==> config.mk <==
export PLATFORM = asap7
export DESIGN_NAME = piso_serializer
export DESIGN_NICKNAME = d
export VERILOG_FILES = /design/src/rtl/serdes_pkg.sv /design/src/rtl/serdes_down_counter.sv /design/src/rtl/piso_serializer.sv
export SDC_FILE = /design/constraint.sdc
export NUM_CORES = 1
export LEC_CHECK = 0
export ABC_AREA = 0
export BUFFER_PORTS_ARGS = -buffer_cell BUFx2_ASAP7_75t_R
export CORE_AREA = 1 1 5.1 5.3
export CORNER = TC
export DETAILED_ROUTE_END_ITERATION = 6
export DIE_AREA = 0 0 6.1 6.3
export PLACE_DENSITY = 0.67
export SLEW_MARGIN = 10
export SYNTH_ARGS = -nofsm -noshare
export SYNTH_HDL_FRONTEND = slang
export SYNTH_SLANG_ARGS = --single-unit
==> constraint.sdc <==
# times in ps, capacitances in fF
create_clock -name clk -period 555 [get_ports clk]
set_clock_uncertainty 5 [all_clocks]
set_input_delay 138.75 -clock clk [delete_from_list [all_inputs] [get_ports clk]]
set_output_delay 138.75 -clock clk [all_outputs]
set_load 2 [all_outputs]
==> src/rtl/serdes_pkg.sv <==
// Shared types and constants for the serializer/deserializer blocks.
package serdes_pkg;

    localparam int unsigned SERDES_DEFAULT_WIDTH = 4;

    typedef enum logic [1:0] {
        IDLE  = 2'd0,
        SHIFT = 2'd1,
        GAP   = 2'd2
    } serdes_state_t;

    // Bits needed to hold 0..max_value, never less than one.
    function automatic int unsigned cnt_width(input int unsigned max_value);
        if (max_value < 2) begin
            return 1;
        end
        return $clog2(max_value + 1);
    endfunction

endpackage

==> src/rtl/serdes_down_counter.sv <==
// Loadable down counter that holds at zero and flags when it is there.
module serdes_down_counter #(
    parameter int unsigned CNT_W = 2
) (
    input  logic             clk,
    input  logic             reset,
    input  logic             load,
    input  logic [CNT_W-1:0] load_value,
    input  logic             enable,
    output logic [CNT_W-1:0] count,
    output logic             zero
);

    // Load takes priority over decrement; the count parks at zero.
    always_ff @(posedge clk) begin
        if (reset) begin
            count <= '0;
        end else if (load) begin
            count <= load_value;
        end else if (enable && (count != '0)) begin
            count <= count - CNT_W'(1);
        end
    end

    assign zero = (count == '0);

endmodule

==> src/rtl/piso_serializer.sv <==
// Parallel-in/serial-out stage: one word per handshake, shifted out MSB first.
module piso_serializer
    import serdes_pkg::*;
#(
    parameter int unsigned WIDTH      = SERDES_DEFAULT_WIDTH,
    parameter int unsigned GAP_CYCLES = 0
) (
    input  logic             clk,
    input  logic             reset,
    input  logic [WIDTH-1:0] load_data,
    input  logic             load_valid,
    output logic             load_ready,
    output logic             serial_out,
    output logic             serial_valid,
    output logic             frame_start,
    output logic             done,
    output logic             busy
);

    localparam int unsigned BIT_W    = cnt_width(WIDTH - 1);
    localparam int unsigned GAP_W    = cnt_width(GAP_CYCLES);
    localparam int unsigned GAP_INIT = (GAP_CYCLES > 0) ? (GAP_CYCLES - 1) : 0;

    serdes_state_t    state;
    logic [WIDTH-1:0] shreg;
    logic [BIT_W-1:0] bit_cnt;
    logic [GAP_W-1:0] gap_cnt_unused;
    logic             bit_zero;
    logic             gap_zero;
    logic             accept;
    logic             bit_load;
    logic             bit_en;
    logic             gap_load;
    logic             gap_en;

    // Handshake decode and counter controls.
    always_comb begin
        load_ready = 1'b0;
        accept     = 1'b0;
        bit_load   = 1'b0;
        bit_en     = 1'b0;
        gap_load   = 1'b0;
        gap_en     = 1'b0;
        case (state)
            IDLE:    load_ready = 1'b1;
            SHIFT:   load_ready = (GAP_CYCLES == 0) && bit_zero;
            default: load_ready = 1'b0;
        endcase
        accept   = load_valid && load_ready;
        bit_load = accept;
        bit_en   = (state == SHIFT) && !accept;
        gap_load = (state == SHIFT) && bit_zero && !accept && (GAP_CYCLES != 0);
        gap_en   = (state == GAP);
    end

    serdes_down_counter #(.CNT_W(BIT_W)) u_bit_cnt (
        .clk        (clk),
        .reset      (reset),
        .load       (bit_load),
        .load_value (BIT_W'(WIDTH - 1)),
        .enable     (bit_en),
        .count      (bit_cnt),
        .zero       (bit_zero)
    );

    // Only the zero flag of the gap counter steers the FSM.
    serdes_down_counter #(.CNT_W(GAP_W)) u_gap_cnt (
        .clk        (clk),
        .reset      (reset),
        .load       (gap_load),
        .load_value (GAP_W'(GAP_INIT)),
        .enable     (gap_en),
        .count      (gap_cnt_unused),
        .zero       (gap_zero)
    );

    // FSM, shift register and registered outputs; outputs show the bit of the coming cycle.
    always_ff @(posedge clk) begin
        if (reset) begin
            state        <= IDLE;
            shreg        <= '0;
            serial_out   <= 1'b0;
            serial_valid <= 1'b0;
            frame_start  <= 1'b0;
            done         <= 1'b0;
            busy         <= 1'b0;
        end else begin
            frame_start <= 1'b0;
            done        <= 1'b0;
            if (accept) begin
                state        <= SHIFT;
                shreg        <= load_data;
                serial_out   <= load_data[WIDTH-1];
                serial_valid <= 1'b1;
                frame_start  <= 1'b1;
                busy         <= 1'b1;
            end else begin
                case (state)
                    SHIFT: begin
                        shreg <= {shreg[WIDTH-2:0], 1'b0};
                        if (bit_zero) begin
                            serial_out   <= 1'b0;
                            serial_valid <= 1'b0;
                            state        <= (GAP_CYCLES != 0) ? GAP : IDLE;
                            busy         <= (GAP_CYCLES != 0);
                        end else begin
                            serial_out <= shreg[WIDTH-2];
                            done       <= (bit_cnt == BIT_W'(1));
                        end
                    end
                    GAP: begin
                        if (gap_zero) begin
                            state <= IDLE;
                            busy  <= 1'b0;
                        end
                    end
                    default: begin
                        serial_out   <= 1'b0;
                        serial_valid <= 1'b0;
                    end
                endcase
            end
        end
    end

endmodule

==> metrics.md <==
| Metric | Value |
|---|---|
| Clock sinks | 10 |
| Vias/cell | 4.86 |
| Syn_nets | 63 |
| R2R cell count | 3 |
| I/O Buffers | 12 |
| Max Freq | 2790 MHz |
| Final Max Tran Viols | 0 |
| Cells after Synth | 56 |
| Final TNS setup | 0 ps |
| Routed wire length per instance | 1.09 um |
| MaxCap Viol Count | 0 |
| Synth Register Bits | 10 |
| Hold Violations, Final | 0 |
| Multi-input logic area | 2.92 sq um |
| Psw | between 0.01 and 0.015 mW |
| Max-Slew Margin vs Limit | 0.768 |
| Post-cts gate resize count | 0 |
| Switching Share | 0.270 |
| Final WS setup | 197 ps |
| Die Span Y | 6.30 um |
| Most common cell after layout, fill and taps aside | BUFx2 |
| Max IR drop VDD | ~1.0 mV |
| Dpl ws | 243 ps |
| Comb power frac | 0.155 |
| Die area | 38.4 sq um |
| H-tree lvl count | 1 |
| Synth unique cells | 19 |
| WL final | between 100 and 150 um |
| Largest net degree at the start of global routing | 12 |
| Max Root-Sink Buffers | 2 |
| Skew-Pair Late Insertion Delay | between 30 and 40 ps |
| Top post-synthesis cells by area | DFFHQNx1 42%, INVx1 8.8%, AND3x1 6.3% |
| Worst Hold Depth | 2 |
| Share of layout cells above drive strength 1 | 0.397 |
| Synth warn | 1 |
| Via count | 476 |
| Vias in the first global route | 452 |
| Worst Tran Pin Value | 74.3 ps |
| Final setup viols | 0 |
| Routed Antenna Nets | 0 |
| Outcome | finished clean |
| Initial DRT Pass Iterations | 2 |
| Placed cell count | 94 |
| Initial core utilization | 0.426 |
| Tmin final | 358 ps |
| CTS Buf Count | 3 |
| P&R area growth vs syn | 23.4% |
| Int Power | 0.0355 mW |
| Startpoint type of the worst setup path | flop |
| Nets | 76 |
| RSZ-0062 raised after global routing | false |
| Register area share after synthesis | 0.418 |
| Most frequent cells in the layout | 15 x BUFx2, 14 x INVx1, 10 x DFFHQNx1 |
| Critical Path End Type | output pin |
| Crit path DAT | around 210 ps |
| Final core occ | 0.525 |
| Post-CTS setup buffer count | 0 |
| DRC | 0 |
| Non-filler cells, final | 98 |
| Global Route Usage Sum | 0.0377 |
| Flop2flop setup slack | about 350 ps |
| Total gr overflow | 0 |
| Root buf cell | BUFx2 |
| Top Ports | 13 |
| Mean Syn Cell Area | 0.125 sq um |
| WP data required | 411 ps |
| Area leader, netlist | DFFHQNx1 |
| Synth Cell Area | ~7.0 sq um |
| Worst hold path class | reg2reg |
| Placeable Area | 16.4 sq um |
| N_diodes | 0 |
| Num rows | 15 |
| LEAKAGE | roughly 6.7 nW |
| First-pass GRT wire length | 180 um |
| Worst-path clk slew | 22 ps |
| Synth top area share | 0.418 |
| Post-CTS Hold Buffers | 0 |
| Register area | 2.92 sq um |
| First-iteration detailed-routing DRC count | 5 |
| Crit share post-route | 0.646 |
| Hpwl dp | 84.4 um |
| Critical path type | reg2out |
| Final Wtd Congestion | 0.481 |
| Clock Power Share | 0.342 |
| PwrDens | 5640 mW/mm^2 |
| DIE WIDTH | around 6 um |
| CTS tree | built |
| Critical Path Fanout Max | 9 |
| Number of fill cells in the layout | 96 |
| Sequential share of power | 0.502 |
per-stage QoR:
stage	hold WS, ps	instance area, sq um	power (mW)
5_1_grt	62.6	8.62	0.0499
4_1_cts	60.9	8.62	0.0487
3_5_place_dp	61.2	8.28	0.0328
3_3_place_gp	61.4	8.28	0.0327
6_report	60.8	8.62	0.0486
2_1_floorplan	58.8	6.98	0.0318
cells in the mapped netlist:
cell type	number
BUFx2	1
AND2x4	1
OR4x2	3
INVx1	14
INVx4	1
BUFx3	1
OA211x2	1
NAND3x1	2
DFFHQNx1	10
OA21x2	4
AND3x1	5
OAI21x1	1
AOI21x1	1
AND2x2	1
OR4x1	4
OR3x1	1
AO221x1	1
NOR2x1	2
BUFx6f	2
power by group through the flow:
| stage | clock (mW) | sequential, mW | combinational [mW] |
|---|---|---|---|
| after floorplan | 0 | 0.0244 | 0.00737 |
| after global placement | 0 | 0.0252 | 0.00751 |
| after detailed placement | 0 | 0.0252 | 0.00759 |
| after CTS | 0.0167 | 0.0244 | 0.00760 |
| after global routing | 0.0174 | 0.0245 | 0.00794 |
| final | 0.0166 | 0.0244 | 0.00754 |
flip-flops by register name, indices dropped and copies added, names as in the netlist:
name / cells
busy: 1
serial_out: 1
serial_valid: 1
u_bit_cnt.count: 2
done: 1
shreg: 3
frame_start: 1
layout make-up:
cell class                 instances  share of cell area
sequential                        10               0.338
multi-input combinational         27               0.338
timing repair buffer              12               0.102
tap                               30               0.102
inverter                          15              0.0812
clock buffer                       4              0.0389
worst paths after layout:
path | from | end
setup reg to reg | busy | shreg[1]
hold / removal | shreg[1] | shreg[2]
hold reg to reg | shreg[1] | shreg[2]
setup / recovery | busy | load_ready
metal layers:
metal	track usage	share of wire	wire length, um
M7	0	0	0
M6	0	0	0
M5	0.0163	0.047	5
M4	0.0298	0.10	11
M3	0.0627	0.45	48
M2	0.0801	0.39	42
kinds of logic after synthesis:
| logic type | count (synthesis) | share of synthesized area |
|---|---|---|
| DFF | 10 | 0.418 |
| and+or+nand+nor | 19 | 0.288 |
| AOI/OAI and AO/OA | 8 | 0.129 |
| buffers and inverters | 19 | 0.165 |
worst max-delay path: stages, from the launching register on:
cell	delay, ps
DFFHQNx1	81
AOI21x1	48
INVx4	18
BUFx2	26
(Power assumes the default switching activity.)
